==> src/rtl/apb_reg_slave_pkg.sv <==
// Shared types and constants for the APB register slave: bus widths, phase
// and decode enums, STATUS field layout and small helpers.
package apb_reg_slave_pkg;

    localparam int APB_ADDR_WIDTH = 8;
    localparam int APB_DATA_WIDTH = 32;

    typedef enum logic [1:0] {IDLE, SETUP, ACCESS} apb_phase_e;

    typedef enum logic [1:0] {DEC_RW, DEC_STATUS, DEC_UNMAPPED} dec_e;

    localparam int         STATUS_CNT_W     = 8;
    localparam int         STATUS_ERR_LSB   = 0;
    localparam int         STATUS_UNMAP_LSB = 8;
    localparam logic [7:0] CNT_MAX          = 8'hFF;

    // Word-aligned addresses only; the slot right after the RW bank is STATUS.
    function automatic dec_e decode_addr(input logic [APB_ADDR_WIDTH-1:0] addr,
                                         input int num_regs);
        dec_e result;
        int   idx;
        idx = int'(addr[APB_ADDR_WIDTH-1:2]);
        if (addr[1:0] != 2'b00)
            result = DEC_UNMAPPED;
        else if (idx < num_regs)
            result = DEC_RW;
        else if (idx == num_regs)
            result = DEC_STATUS;
        else
            result = DEC_UNMAPPED;
        return result;
    endfunction

    function automatic logic [STATUS_CNT_W-1:0] sat_inc(input logic [STATUS_CNT_W-1:0] v);
        return (v == CNT_MAX) ? v : v + 8'd1;
    endfunction

endpackage

==> src/rtl/apb_prot_fsm.sv <==
// APB phase tracker: captures the setup request and flags setup, completion
// and protocol violations for the edge at which the inputs are sampled.
//
// state  | meaning
// IDLE   | last edge saw no valid phase (or a violation)
// SETUP  | last edge sampled a setup phase; request captured
// ACCESS | last edge completed a transfer
module apb_prot_fsm
    import apb_reg_slave_pkg::*;
(
    input  logic                      clk,
    input  logic                      rst,
    input  logic                      sel,
    input  logic                      enable,
    input  logic                      write,
    input  logic [APB_ADDR_WIDTH-1:0] addr,
    input  logic [APB_DATA_WIDTH-1:0] wdata,
    output logic                      setup_ev,
    output logic                      complete_ev,
    output logic                      viol_ev,
    output logic [APB_ADDR_WIDTH-1:0] cap_addr,
    output logic                      cap_write,
    output logic [APB_DATA_WIDTH-1:0] cap_wdata
);

    apb_phase_e state;
    logic       req_stable;

    assign req_stable = (addr == cap_addr) && (write == cap_write) && (wdata == cap_wdata);

    // Events describe what the upcoming edge does, so the datapath acts on that same edge.
    always_comb begin
        setup_ev    = 1'b0;
        complete_ev = 1'b0;
        viol_ev     = 1'b0;
        if (state == SETUP) begin
            if (sel && enable && req_stable)
                complete_ev = 1'b1;
            else
                viol_ev = 1'b1;
        end else if (sel) begin
            if (enable)
                viol_ev = 1'b1;
            else
                setup_ev = 1'b1;
        end
    end

    always_ff @(posedge clk or posedge rst) begin
        if (rst) begin
            state     <= IDLE;
            cap_addr  <= '0;
            cap_write <= 1'b0;
            cap_wdata <= '0;
        end else if (setup_ev) begin
            state     <= SETUP;
            cap_addr  <= addr;
            cap_write <= write;
            cap_wdata <= wdata;
        end else if (complete_ev) begin
            state <= ACCESS;
        end else begin
            state <= IDLE;
        end
    end

endmodule

==> src/rtl/apb_reg_slave.sv <==
// Zero-wait-state APB completer: RW register bank, read-only STATUS counters
// and protocol-violation reporting on top of the phase tracker.
module apb_reg_slave
    import apb_reg_slave_pkg::*;
#(
    parameter int                        NUM_REGS = 8,
    parameter logic [APB_DATA_WIDTH-1:0] RST_VAL  = '0
) (
    input  logic                               PClk,
    input  logic                               Rst,
    input  logic [APB_ADDR_WIDTH-1:0]          PAddr,
    input  logic                               PSel,
    input  logic                               PEnable,
    input  logic                               PWrite,
    input  logic [APB_DATA_WIDTH-1:0]          PWData,
    output logic [APB_DATA_WIDTH-1:0]          PRData,
    output logic [NUM_REGS*APB_DATA_WIDTH-1:0] reg_q,
    output logic [NUM_REGS-1:0]                wr_pulse,
    output logic                               proto_err
);

    localparam int W     = APB_DATA_WIDTH;
    localparam int IDX_W = APB_ADDR_WIDTH - 2;

    logic                      setup_ev, complete_ev, viol_ev;
    logic [APB_ADDR_WIDTH-1:0] cap_addr;
    logic                      cap_write;
    logic [W-1:0]              cap_wdata;

    logic [W-1:0]              regs [NUM_REGS];
    logic [STATUS_CNT_W-1:0]   err_cnt, unmap_cnt;
    logic [W-1:0]              status_word, rd_data;
    dec_e                      rd_dec, cmp_dec;
    logic [IDX_W-1:0]          rd_idx, cap_idx;

    apb_prot_fsm u_fsm (
        .clk         (PClk),
        .rst         (Rst),
        .sel         (PSel),
        .enable      (PEnable),
        .write       (PWrite),
        .addr        (PAddr),
        .wdata       (PWData),
        .setup_ev    (setup_ev),
        .complete_ev (complete_ev),
        .viol_ev     (viol_ev),
        .cap_addr    (cap_addr),
        .cap_write   (cap_write),
        .cap_wdata   (cap_wdata)
    );

    assign rd_dec  = decode_addr(PAddr, NUM_REGS);
    assign cmp_dec = decode_addr(cap_addr, NUM_REGS);
    assign rd_idx  = PAddr[APB_ADDR_WIDTH-1:2];
    assign cap_idx = cap_addr[APB_ADDR_WIDTH-1:2];

    always_comb begin
        status_word = '0;
        status_word[STATUS_ERR_LSB +: STATUS_CNT_W]   = err_cnt;
        status_word[STATUS_UNMAP_LSB +: STATUS_CNT_W] = unmap_cnt;
    end

    always_comb begin
        rd_data = '0;
        case (rd_dec)
            DEC_RW: begin
                for (int i = 0; i < NUM_REGS; i++)
                    if (rd_idx == IDX_W'(i))
                        rd_data = regs[i];
            end
            DEC_STATUS: rd_data = status_word;
            default:    rd_data = '0;
        endcase
    end

    always_ff @(posedge PClk or posedge Rst) begin
        if (Rst) begin
            for (int i = 0; i < NUM_REGS; i++)
                regs[i] <= RST_VAL;
            wr_pulse <= '0;
        end else begin
            wr_pulse <= '0;
            if (complete_ev && cap_write && cmp_dec == DEC_RW) begin
                for (int i = 0; i < NUM_REGS; i++) begin
                    if (cap_idx == IDX_W'(i)) begin
                        regs[i]     <= cap_wdata;
                        wr_pulse[i] <= 1'b1;
                    end
                end
            end
        end
    end

    // Violations and completions never coincide, so the clear cannot race an increment.
    always_ff @(posedge PClk or posedge Rst) begin
        if (Rst) begin
            err_cnt   <= '0;
            unmap_cnt <= '0;
        end else if (viol_ev) begin
            err_cnt <= sat_inc(err_cnt);
        end else if (complete_ev) begin
            if (cap_write && cmp_dec == DEC_STATUS) begin
                err_cnt   <= '0;
                unmap_cnt <= '0;
            end else if (cmp_dec == DEC_UNMAPPED) begin
                unmap_cnt <= sat_inc(unmap_cnt);
            end
        end
    end

    always_ff @(posedge PClk or posedge Rst) begin
        if (Rst) begin
            PRData    <= '0;
            proto_err <= 1'b0;
        end else begin
            proto_err <= viol_ev;
            if (setup_ev && !PWrite)
                PRData <= rd_data;
        end
    end

    for (genvar g = 0; g < NUM_REGS; g++) begin : g_reg_q
        assign reg_q[g*W +: W] = regs[g];
    end

endmodule

==> config.mk <==
export PLATFORM = asap7
export DESIGN_NAME = apb_reg_slave
export DESIGN_NICKNAME = d
export VERILOG_FILES = /design/src/rtl/apb_reg_slave_pkg.sv /design/src/rtl/apb_prot_fsm.sv /design/src/rtl/apb_reg_slave.sv
export SDC_FILE = /design/constraint.sdc
export NUM_CORES = 1
export LEC_CHECK = 0
export BUFFER_PORTS_ARGS = -buffer_cell BUFx4_ASAP7_75t_R
export CAP_MARGIN = 20
export CORE_MARGIN = 1
export CORE_UTILIZATION = 30
export CORNER = TC
export DETAILED_ROUTE_END_ITERATION = 8
export HOLD_SLACK_MARGIN = 3.0
export PLACE_DENSITY = 0.52
export REMOVE_ABC_BUFFERS = 1
export SLEW_MARGIN = 20
export SYNTH_ARGS = -nofsm -noshare
export SYNTH_HDL_FRONTEND = slang
export SYNTH_HIERARCHICAL = 1
export SYNTH_MINIMUM_KEEP_SIZE = 0
export SYNTH_SLANG_ARGS = --single-unit
==> constraint.sdc <==
# times in ps, capacitances in fF
create_clock -name PClk -period 2410 [get_ports PClk]
set_input_delay 241 -clock PClk [delete_from_list [all_inputs] [get_ports PClk]]
set_output_delay 241 -clock PClk [all_outputs]
set_load 1 [all_outputs]
==> out/summary.txt, run 1 <==
DP HPWL = 6.31 mm
Final Instance Area = 335 µm²
Worst R2R Path Depth = 11
starting density of the core = 30.3%
final core occ = 37.1%
Crit. path cell count = 12
Final GP Congestion = 0.559
pwr dens = 938 nW/µm²
share of cells above drive strength 1 = 45.1%
Worst Setup EP = reg_q[176]$_DFFE_PP0P_
RSZ-0062 raised after global routing = no
cells along the critical path = BUFx4 -> XOR2x2 -> AND4x1 -> AND3x1 -> AND4x2 -> AND2x4 -> NAND2x1 -> OR3x1 -> BUFx3 -> OR3x1 -> INVx2 -> OA21x2
vias in the first global route = 18,403
M2 GRT Util = 26.3%
gr ovfl total = 0
Worst Tran Pin Value = 247 ps
cts bufs inserted = 22
Place WS = 1641 ps
Syn Std Cell Area = 274 µm²
Largest delay share family, worst path = simple AND/OR/NAND/NOR gates
synth unique cells = 44
DIE AREA = 1040 µm²
Worst Slack Setup Final = 1723 ps
commonest non-fill, non-tap cell in the layout = INVx1
leakage power = 0.310 µW
CTS tree = done
core box area = 903 µm²
Clock Sinks = 356
Layout area overhead = 22.4%
Critical Path Start = PAddr[2]
setup violators final = 0
Reg clk slew, reported paths = 16 ps
status = finished clean
site row count = 111
CP Buf/Inv Count = 3
PortBufs = 341
most used cell, CP = OR3x1
most frequent cells in the layout = INVx1, DFFASRHQNx1, TIEHIx1, BUFx4, OA21x2
drt first pass iters = 4
Power, Total = 314 µW
Max Slew Vio Count = 0
final wirelength = 9.55 mm
CP max-delay cell = INVx2
worst-skew pair later-pin latency = 97 ps
Tmin final = 687 ps
CP arrival = 757 ps
Setup TNS Final = 0 ps
CP max FO = 36
Post-route DRC = 0
GRT M3 Usage = 20.7%
diode count = 0
fillers = 4,507
reg-to-reg endpoint = reg_q[162]$_DFFE_PP0P_
Reg2Reg Setup Slack = 1826 ps
crit start category = input port
drt via density = 7.50
post-synthesis register bit count = 356
IO Count = 342
DP Area = 324 µm²
WP data required = 2479 ps
Post-layout nets = 2,623
Die Ht = 32.2 µm
critical path class = in -> reg
Die W = 32.2 µm
first-pass GRT wire length = 13.1 mm
post-route clock period utilization = 28.5%
Mapped Cells = 1,946
CTS HTree Levels = 1
Vias = 21,533
Routed WL per cell = 3.33 µm
VDD IR-drop max = 531 µV
Hold Path Class = reg -> reg
skew final = 10.8 ps
Setup Buffers After CTS = 0
GR peak layer = M2
Total GRT Usage = 10.7%
Avg Inst Size Synth = 0.141 µm²
Relative slew margins = 22.8%
CTS Hold Bufs = 0
crit end category = flop
post-route antenna net violation count = 0
register area share after synthesis = 49.3%
Fin. Hold Viols = 0
max-cap viol count = 0
GRT M4 Usage = 3.06%
fmax = 1.46 GHz
r2r startpoint = u_fsm/cap_wdata[27]$_DFFE_PP0P_
Max clock buf depth = 3
Slowest Stage Delay on Critical Path = 84 ps
CTS root buf = BUFx8
largest net degree at the start of global routing = 75
YS warnings = 33
Post-CTS Resized = 0
Iter 0 DRT Violations = 451
==> cell usage after synthesis (all sizes together) <==
cell,n,area [µm²]
AO22,1,0.131
AND4,14,1.44
OA222,20,3.50
AO221,8,1.17
OA31,1,0.219
NOR2,2,0.175
OR4,14,1.46
BUF,111,9.54
OA21,333,34.0
XOR2,32,5.19
AOI211,1,0.175
OA211,30,3.50
OAI21,32,3.73
OAI22,10,1.46
XNOR2,3,0.481
AO21,96,8.40
AND3,7,0.612
TIEHI,2,0.0875
AND2,69,6.09
OR2,248,21.7
AND5,3,0.525
AOI22,4,0.583
NOR3,2,0.321
OR5,5,0.583
AO32,1,0.117
INV,373,16.5
OA22,15,2.19
AOI21,13,1.52
AOI221,8,1.63
OR3,106,9.29
NAND2,26,2.33
DFFASRHQN,356,135
==> stage by stage <==
stage          hold slack, ps  std cells
3_3_place_gp             56.8       2828
5_1_grt                  58.9       2872
2_1_floorplan            55.1       2189
4_1_cts                  57.2       2868
3_5_place_dp             57.6       2828
6_report                 56.4       2872
==> worst min-delay path by stage <==
stage / from / endpoint / slack, ps / depth (start not counted)
after floorplan: PRData[17]$_DFFE_PP0P_ / PRData[17]$_DFFE_PP0P_ / 55 / 1
after global placement: PRData[17]$_DFFE_PP0P_ / PRData[17]$_DFFE_PP0P_ / 57 / 1
after detailed placement: PRData[24]$_DFFE_PP0P_ / PRData[24]$_DFFE_PP0P_ / 58 / 1
after CTS: PRData[24]$_DFFE_PP0P_ / PRData[24]$_DFFE_PP0P_ / 57 / 1
after global routing: PRData[29]$_DFFE_PP0P_ / PRData[29]$_DFFE_PP0P_ / 59 / 1
final: PRData[24]$_DFFE_PP0P_ / PRData[24]$_DFFE_PP0P_ / 56 / 1
==> metal layers <==
metal | vias to the layer above | part of all wire [%] | wire length, µm
M1 | 7195 | - | -
M2 | 12507 | 39 | 3760
M3 | 1591 | 45 | 4340
M4 | 236 | 11 | 1030
M5 | 4 | 4.4 | 420
M6 | 0 | 0 | 0
M7 | - | 0 | 0
==> final cells by class <==
type	instances	area, µm²	area share [%]
clock buffers	35	9.11	2.72
clock inverters	5	0.423	0.126
inverters	373	16.6	4.96
multi-input cells	1104	112	33.6
flip-flops and latches	356	135	40.3
well taps	278	8.11	2.42
tie cells	356	15.6	4.65
repair buffers	365	37.5	11.2
==> state kept, by name, indices dropped and copies added, names as in the netlist <==
register	flops
reg_q	256
PRData	32
u_fsm/cap_wdata	32
err_cnt	8
u_fsm/cap_addr	8
unmap_cnt	8
wr_pulse	8
u_fsm/state	2
proto_err	1
u_fsm/cap_write	1
==> power breakdown <==
group	leakage (µW)	total [µW]	internal, µW	switching, µW
Combinational	0.243	51.2	19.1	31.9
Clock	0.0145	146	79.7	66.1
Sequential	0.0529	117	112	4.96
Total	0.310	314	211	103
==> logic make-up (layout without fill, tap and decap cells) <==
kind of cell           Yosys count  after routing  share of synthesized area, %
AO/OA/AOI/OAI                  573            573                          22.8
AND/OR/NAND/NOR                496            496                          16.3
buffers and inverters          484            778                          9.51
flip-flops                     356            356                          49.3
XOR/XNOR                        35             35                          2.07
other                            2            356                        0.0320
Power figures use the tool's default switching activity.
==> run 2: changes to the inputs <==
--- a/config.mk
+++ b/config.mk
@@ -12,7 +12,7 @@
 export CORNER = TC
 export DETAILED_ROUTE_END_ITERATION = 8
 export HOLD_SLACK_MARGIN = 3.0
-export PLACE_DENSITY = 0.52
+export PLACE_DENSITY = 0.53
 export REMOVE_ABC_BUFFERS = 1
 export SLEW_MARGIN = 20
 export SYNTH_ARGS = -nofsm -noshare
==> constraint.sdc (replaced) <==
# times in ps, capacitances in fF
create_clock -name PClk -period 610 [get_ports PClk]
set_input_delay 61 -clock PClk [delete_from_list [all_inputs] [get_ports PClk]]
set_output_delay 61 -clock PClk [all_outputs]
set_load 1 [all_outputs]
==> run 2 against run 1 <==
Against the previous run: first-iteration DRC count grew 22%; largest cell class unchanged; worst hold slack got worse by 46 ps; utilization grew 0.11 points; critical endpoint is now reg_q[46]$_DFFE_PP0P_; non-clock buffer count is 10 higher; clock power rose to 3.7 times the previous value.
==> out/summary.txt, run 2 (synthesized netlist as in run 1, its figures left out) <==
commonest non-fill, non-tap cell in the layout = INVx1
r2r startpoint = u_fsm/cap_wdata[27]$_DFFE_PP0P_
share of cells above drive strength 1 = 45.3% (+0.19 points)
DIE AREA = 1040 µm² (unchanged)
cts bufs inserted = 22 (unchanged)
first-pass GRT wire length = 13.3 mm (+1.3%)
HP Start = PWData[10]
max reg flops = 256 (unchanged)
site row count = 111 (unchanged)
Tmin final = 517 ps
pwr dens = 3610 nW/µm² (+290%)
Place WS = 88.6 ps (-1552 ps)
Clock Sinks = 356 (unchanged)
reg-to-reg endpoint = reg_q[46]$_DFFE_PP0P_
Vias = 21,765 (+1.1%)
Relative slew margins = 30.1% (+7.3 points)
WP data required = 694 ps (-1785 ps)
cell count after placement = 2,838 (+0.35%)
Post-layout nets = 2,633 (+0.38%)
Routed WL per cell = 3.37 µm (+1.3%)
Iter 0 DRT Violations = 551 (+22%)
setup violators final = 0 (unchanged)
crit end category = flop
post-route clock period utilization = 84.8%
Critical Path Start = u_fsm/cap_wdata[27]$_DFFE_PP0P_
core box area = 903 µm² (unchanged)
Final Instance Area = 336 µm² (+0.29%)
crit start category = flop
Worst Setup EP = reg_q[46]$_DFFE_PP0P_
Reg clk slew, reported paths = 17 ps (+2 ps)
DP HPWL = 6.61 mm (+4.9%)
VDD IR-drop max = 2180 µV (+310%)
worst-skew pair later-pin latency = 97 ps (about the same)
CTS root buf = BUFx8
M2 WL = 3.76 mm (+0.13%)
Max Slew Vio Count = 0 (unchanged)
largest net degree at the start of global routing = 107 (+43%)
CTS tree = done
final wirelength = 9.71 mm (+1.7%)
CTS HTree Levels = 1 (unchanged)
Final GP Congestion = 0.572 (+2.4%)
most frequent cells in the layout = INVx1, DFFASRHQNx1, TIEHIx1, BUFx4, OA21x2
CP max FO = 21 (-42%)
drt first pass iters = 4 (unchanged)
vias in the first global route = 18,422 (+0.10%)
Reg2Reg Setup Slack = 93 ps (-1733 ps)
Worst Slack Setup Final = 92.5 ps (-1630 ps)
status = finished clean
diode count = 0 (unchanged)
Die W = 32.2 µm (unchanged)
Layout area overhead = 22.7%
max-cap viol count = 0 (unchanged)
final core occ = 37.2% (+0.11 points)
skew final = 11.6 ps (+0.847 ps)
M3 wire length = 4.40 mm (+1.4%)
M4 WL = 1.18 mm (+14%)
Post-route DRC = 0 (unchanged)
Worst Tran Pin Value = 224 ps (-23.3 ps)
starting density of the core = 30.3% (unchanged)
drt via density = 7.55 (+0.76%)
gr ovfl total = 0 (unchanged)
IO Count = 342 (unchanged)
Setup Buffers After CTS = 0 (unchanged)
fmax = 1.93 GHz
Hold Path Class = in -> reg
Max clock buf depth = 3 (unchanged)
DP Area = 326 µm² (+0.40%)
Die Ht = 32.2 µm (unchanged)
CP arrival = 602 ps (-155 ps)
RSZ-0062 raised after global routing = no
Non-Filler Instances = 2,881 (+0.31%)
Total GRT Usage = 10.9% (+0.13 points)
post-route antenna net violation count = 0 (unchanged)
leakage power = 0.312 µW (+0.66%)
PortBufs = 341 (unchanged)
critical path class = reg -> reg
Fin. Hold Viols = 0 (unchanged)
DR top layer = M5
Worst R2R Path Depth = 11 (unchanged)
## run 2: cell types whose count changed in the layout (fill, tap and decap cells not counted), sizes merged
| cell | delta |
|---|---|
| INV | +3 |
| BUF | +6 |
## run 2: what timing repair did
item / in CTS / in global routing
endpoints found under the hold margin: 37 / 0
endpoints found under the setup margin: 0 / 0
gates resized for setup: 0 / 0
hold buffers: 1 / 0
## run 2: how the worst min path moves through the flow
stage / end / slack (ps) / cells after the start
5_1_grt: u_fsm/cap_wdata[7]$_DFFE_PP0P_ / 6 / 3
3_3_place_gp: PRData[16]$_DFFE_PP0P_ / 57 / 1
3_5_place_dp: PRData[16]$_DFFE_PP0P_ / 58 / 1
4_1_cts: u_fsm/cap_wdata[9]$_DFFE_PP0P_ / 6 / 3
6_report: u_fsm/cap_wdata[10]$_DFFE_PP0P_ / 10 / 3
2_1_floorplan: PRData[17]$_DFFE_PP0P_ / 55 / 1
## run 2: cell type report
| cell class | count | area, µm² |
|---|---|---|
| clock buffer | 31 | 8.12 |
| inverter | 373 | 16.6 |
| sequential | 356 | 135 |
| timing repair buffer | 375 | 39.2 |
| tap | 278 | 8.11 |
| fill | 4434 | 567 |
| multi-input combinational | 1104 | 112 |
| tie | 356 | 15.6 |
| clock inverter | 8 | 0.642 |
## run 2: where the power goes
part | internal [µW] | switching [µW] | leakage, µW
Sequential | 442 | 19.6 | 0.0529
Clock | 283 | 263 | 0.0133
Combinational | 77.2 | 128 | 0.246
## run 2: worst max-delay path, cell delays in order (launching register included)
cell and delay [ps]:
DFFASRHQNx1 66, XOR2x1 31, AND4x1 35, AND5x1 42, AND4x2 39, AND2x4 23, NAND2x1 12, OR3x1 46
OR4x2 76, BUFx3 48, OR2x2 41, OA21x2 17
## run 2: layer usage
metal | track usage, % | up-vias
M7 | 0 | -
M6 | 0 | 0
M5 | 2.40 | 0
M4 | 3.62 | 210
M3 | 20.9 | 1686
M2 | 26.5 | 12657
M1 | - | 7212
## run 2: through the flow
stage / hold WS (ps) / total power [µW] / setup TNS (ps)
finish: 10.5 / 1210 / 0
global route: 6.25 / 1250 / 0
CTS: 5.89 / 1210 / 0
detailed placement: 57.8 / 673 / 0
global placement: 56.9 / 672 / 0
floorplan: 55.1 / 612 / -99720
==> run 3: changes to the inputs <==
--- a/config.mk
+++ b/config.mk
@@ -5,6 +5,7 @@
 export SDC_FILE = /design/constraint.sdc
 export NUM_CORES = 1
 export LEC_CHECK = 0
+export ABC_AREA = 1
 export BUFFER_PORTS_ARGS = -buffer_cell BUFx4_ASAP7_75t_R
 export CAP_MARGIN = 20
 export CORE_MARGIN = 1
@@ -12,7 +13,7 @@
 export CORNER = TC
 export DETAILED_ROUTE_END_ITERATION = 8
 export HOLD_SLACK_MARGIN = 3.0
-export PLACE_DENSITY = 0.53
+export PLACE_DENSITY = 0.51
 export REMOVE_ABC_BUFFERS = 1
 export SLEW_MARGIN = 20
 export SYNTH_ARGS = -nofsm -noshare
==> constraint.sdc (replaced) <==
# times in ps, capacitances in fF
create_clock -name PClk -period 510 [get_ports PClk]
set_input_delay 51 -clock PClk [delete_from_list [all_inputs] [get_ports PClk]]
set_output_delay 51 -clock PClk [all_outputs]
set_load 1 [all_outputs]
==> run 3 against run 2 <==
Against the previous run: first-iteration DRC count is 32% lower; critical path type unchanged; clock power is 20% higher; worst hold slack worse by 1.1 ps; largest cell class is now multi-input combinational cells; via count is 3.3% higher; cell area is 10% higher; register-to-register slack worse by 28 ps; utilization is 0.77 points lower; worst setup slack worse by 28 ps.
==> out/summary.txt, run 3 <==
Non-Filler Instances = 3,207 (+11%)
cts bufs inserted = 23 (+4.5%)
cells along the critical path = INVx2 -> AOI22x1 -> NAND3x1 -> NOR2x1 -> NAND2x1 -> NOR3x1 -> AND2x2 -> OAI21x1 -> NOR3x1 -> AND2x2 -> BUFx6f -> NAND2x1 -> OAI21x1
count leader, synth = INVx1
post-route clock period utilization = 87.4% (+2.6 points)
crit end category = flop
Place WS = 66.7 ps (-21.9 ps)
CTS tree = done
Vias = 22,486 (+3.3%)
Slowest Stage Delay on Critical Path = 73 ps (-3 ps)
DP HPWL = 7.25 mm (+9.7%)
Power, Total = 1750 µW (+44%)
final wirelength = 9.68 mm (-0.28%)
synth unique cells = 38 (-14%)
status = finished clean
diode count = 0 (unchanged)
Max clock buf depth = 3 (unchanged)
Max Slew Vio Count = 0 (unchanged)
Routed WL per cell = 3.02 µm (-10%)
commonest non-fill, non-tap cell in the layout = INVx1
skew final = 8.90 ps (-2.75 ps)
Total GRT Usage = 9.81% (-1.0 points)
starting density of the core = 30.2% (-0.075 points)
core box area = 1020 µm² (+13%)
final core occ = 36.4% (-0.77 points)
asr flop ratio synth = 100% (unchanged)
Post-CTS Resized = 0 (unchanged)
CTS Hold Bufs = 55 (+54)
Worst Tran Pin Value = 222 ps (-1.93 ps)
setup violators final = 0 (unchanged)
drt first pass iters = 4 (unchanged)
M3 wire length = 4.73 mm (+7.5%)
Synth area leaders = DFFASRHQNx1, OAI21x1, NAND2x1
commonest cells in the netlist = INVx1, DFFASRHQNx1, OAI21x1
site row count = 118 (+6.3%)
pwr dens = 4720 nW/µm² (+31%)
Iter 0 DRT Violations = 377 (-32%)
gr ovfl total = 0 (unchanged)
max reg flops = 256 (unchanged)
Hold Path Class = in -> reg
Die Ht = 34.0 µm (+5.7%)
register area share after synthesis = 43.9% (-5.5 points)
CP arrival = 530 ps (-72 ps)
cell count after placement = 3,109 (+9.5%)
M4 WL = 763 µm (-35%)
crit start category = flop
Reg clk slew, reported paths = 16 ps (about the same)
Largest delay share family, worst path = simple AND/OR/NAND/NOR gates
DIE AREA = 1160 µm² (+12%)
Post-layout nets = 2,943 (+12%)
WP data required = 595 ps (-100 ps)
Post-route DRC = 0 (unchanged)
Synth Flop Type = DFFASRHQNx1
CP max-delay cell = DFFASRHQNx1
worst hold margin = 9.35 ps (-1.12 ps)
critical path class = reg -> reg
Tmin final = 446 ps (-71.7 ps)
max-cap viol count = 0 (unchanged)
CP max FO = 36 (+71%)
share of the synthesized area in the top cell type = 43.9% (-5.5 points)
CTS HTree Levels = 1 (unchanged)
Fin. Hold Viols = 0 (unchanged)
Avg Inst Size Synth = 0.140 µm² (-0.71%)
Clock Sinks = 356 (unchanged)
Layout area overhead = 20.5%
Die W = 34.0 µm (+5.7%)
leakage power = 0.347 µW (+11%)
largest net degree at the start of global routing = 70 (-35%)
post-route antenna net violation count = 0 (unchanged)
vias in the first global route = 19,723 (+7.1%)
Syn Std Cell Area = 308 µm² (+13%)
Final GP Congestion = 0.579 (+1.2%)
Setup Buffers After CTS = 0 (unchanged)
Relative slew margins = 30.7% (+0.60 points)
YS warnings = 33 (unchanged)
Mapped Cells = 2,205 (+13%)
fmax = 2.24 GHz (+16%)
PortBufs = 341 (unchanged)
Worst Slack Setup Final = 64.2 ps (-28.3 ps)
largest area contributor in the netlist = DFFASRHQNx1
share of cells above drive strength 1 = 24.7% (-21 points)
RSZ-0062 raised after global routing = no
first-pass GRT wire length = 13.6 mm (+2.5%)
VDD IR-drop max = 3290 µV (+51%)
CTS root buf = BUFx8
M2 WL = 3.87 mm (+2.9%)
worst-skew pair later-pin latency = 95 ps (-2 ps)
CP Buf/Inv Count = 2 (+1)
drt via density = 7.01 (-7.2%)
post-synthesis register bit count = 356 (unchanged)
most frequent cells in the layout = INVx1, DFFASRHQNx1, TIEHIx1, BUFx4, OAI21x1
IO Count = 342 (unchanged)
[run 3: cell types whose count changed after synthesis, moves of 27 or more]
| cell | delta |
|---|---|
| NOR3x1 | +39 |
| NOR2x1 | +197 |
| NAND2x1 | +280 |
| OR2x2 | -235 |
| INVx1 | +29 |
| AO21x2 | +28 |
| AOI21x1 | +33 |
| OAI21x1 | +293 |
| XNOR2x2 | +30 |
| OA211x2 | -30 |
| OR3x1 | -92 |
| OA21x2 | -280 |
| NAND2x2 | +27 |
| AND2x2 | -42 |
[run 3: metrics by stage]
stage,TNS (ps),instance area (µm²)
final,0,371
after global placement,0,358
after floorplan,-129482,308
after CTS,0,370
after detailed placement,0,358
after global routing,0,371
[run 3: where the power goes]
| group | internal, µW | switching [µW] |
|---|---|---|
| logic | 122 | 214 |
| clock network | 342 | 314 |
| registers | 723 | 36.5 |
[run 3: layout make-up]
class,count,area (µm²)
timing repair buffer,457,45.4
clock buffer,31,8.19
tap,296,8.63
fill,5045,648
clock inverter,7,0.642
tie,356,15.6
sequential,356,135
inverter,405,17.9
multi-input combinational,1299,139
[run 3: routing by layer]
metal	part of all wire (%)	GRT usage, %
M3	49	20.1
M4	7.9	2.22
M6	0	0
M5	3.3	1.84
M7	0	0
M2	40	23.7
[run 3: path summary, 6_finish.rpt]
kind / from / to / slack, ps / cells past startpoint
setup / recovery: u_fsm/cap_wdata[23]$_DFFE_PP0P_ / reg_q[212]$_DFFE_PP0P_ / 64 / 13
hold / removal: PWData[28] / u_fsm/cap_wdata[28]$_DFFE_PP0P_ / 9 / 3
setup reg to reg: u_fsm/cap_wdata[23]$_DFFE_PP0P_ / reg_q[212]$_DFFE_PP0P_ / 64 / 13
hold reg to reg: reg_q[129]$_DFFE_PP0P_ / reg_q[129]$_DFFE_PP0P_ / 56 / 1
max in group asynchronous: Rst / wr_pulse[3]$_DFF_PP0_ / 303 / 5
min in group asynchronous: Rst / reg_q[243]$_DFFE_PP0P_ / 21 / 4
[run 3: kinds of logic (layout without fill, tap and decap cells)]
kind of cell	Yosys count	after routing	synth area share [%]
buf+inv	548	900	10.8
other cells	2	356	0.0284
xor+xnor	49	49	2.55
compound gates	562	562	20.8
simple gates	688	688	22.0
flops	356	356	43.9
[run 3: worst reg2reg max path: stages, from the launching register on]
cell         delay (ps)
DFFASRHQNx1          73
INVx2                40
AOI22x1              23
NAND3x1              25
NOR2x1               16
NAND2x1              15
NOR3x1               16
AND2x2               27
OAI21x1              13
NOR3x1               26
AND2x2               29
BUFx6f               23
NAND2x1              92
OAI21x1              17
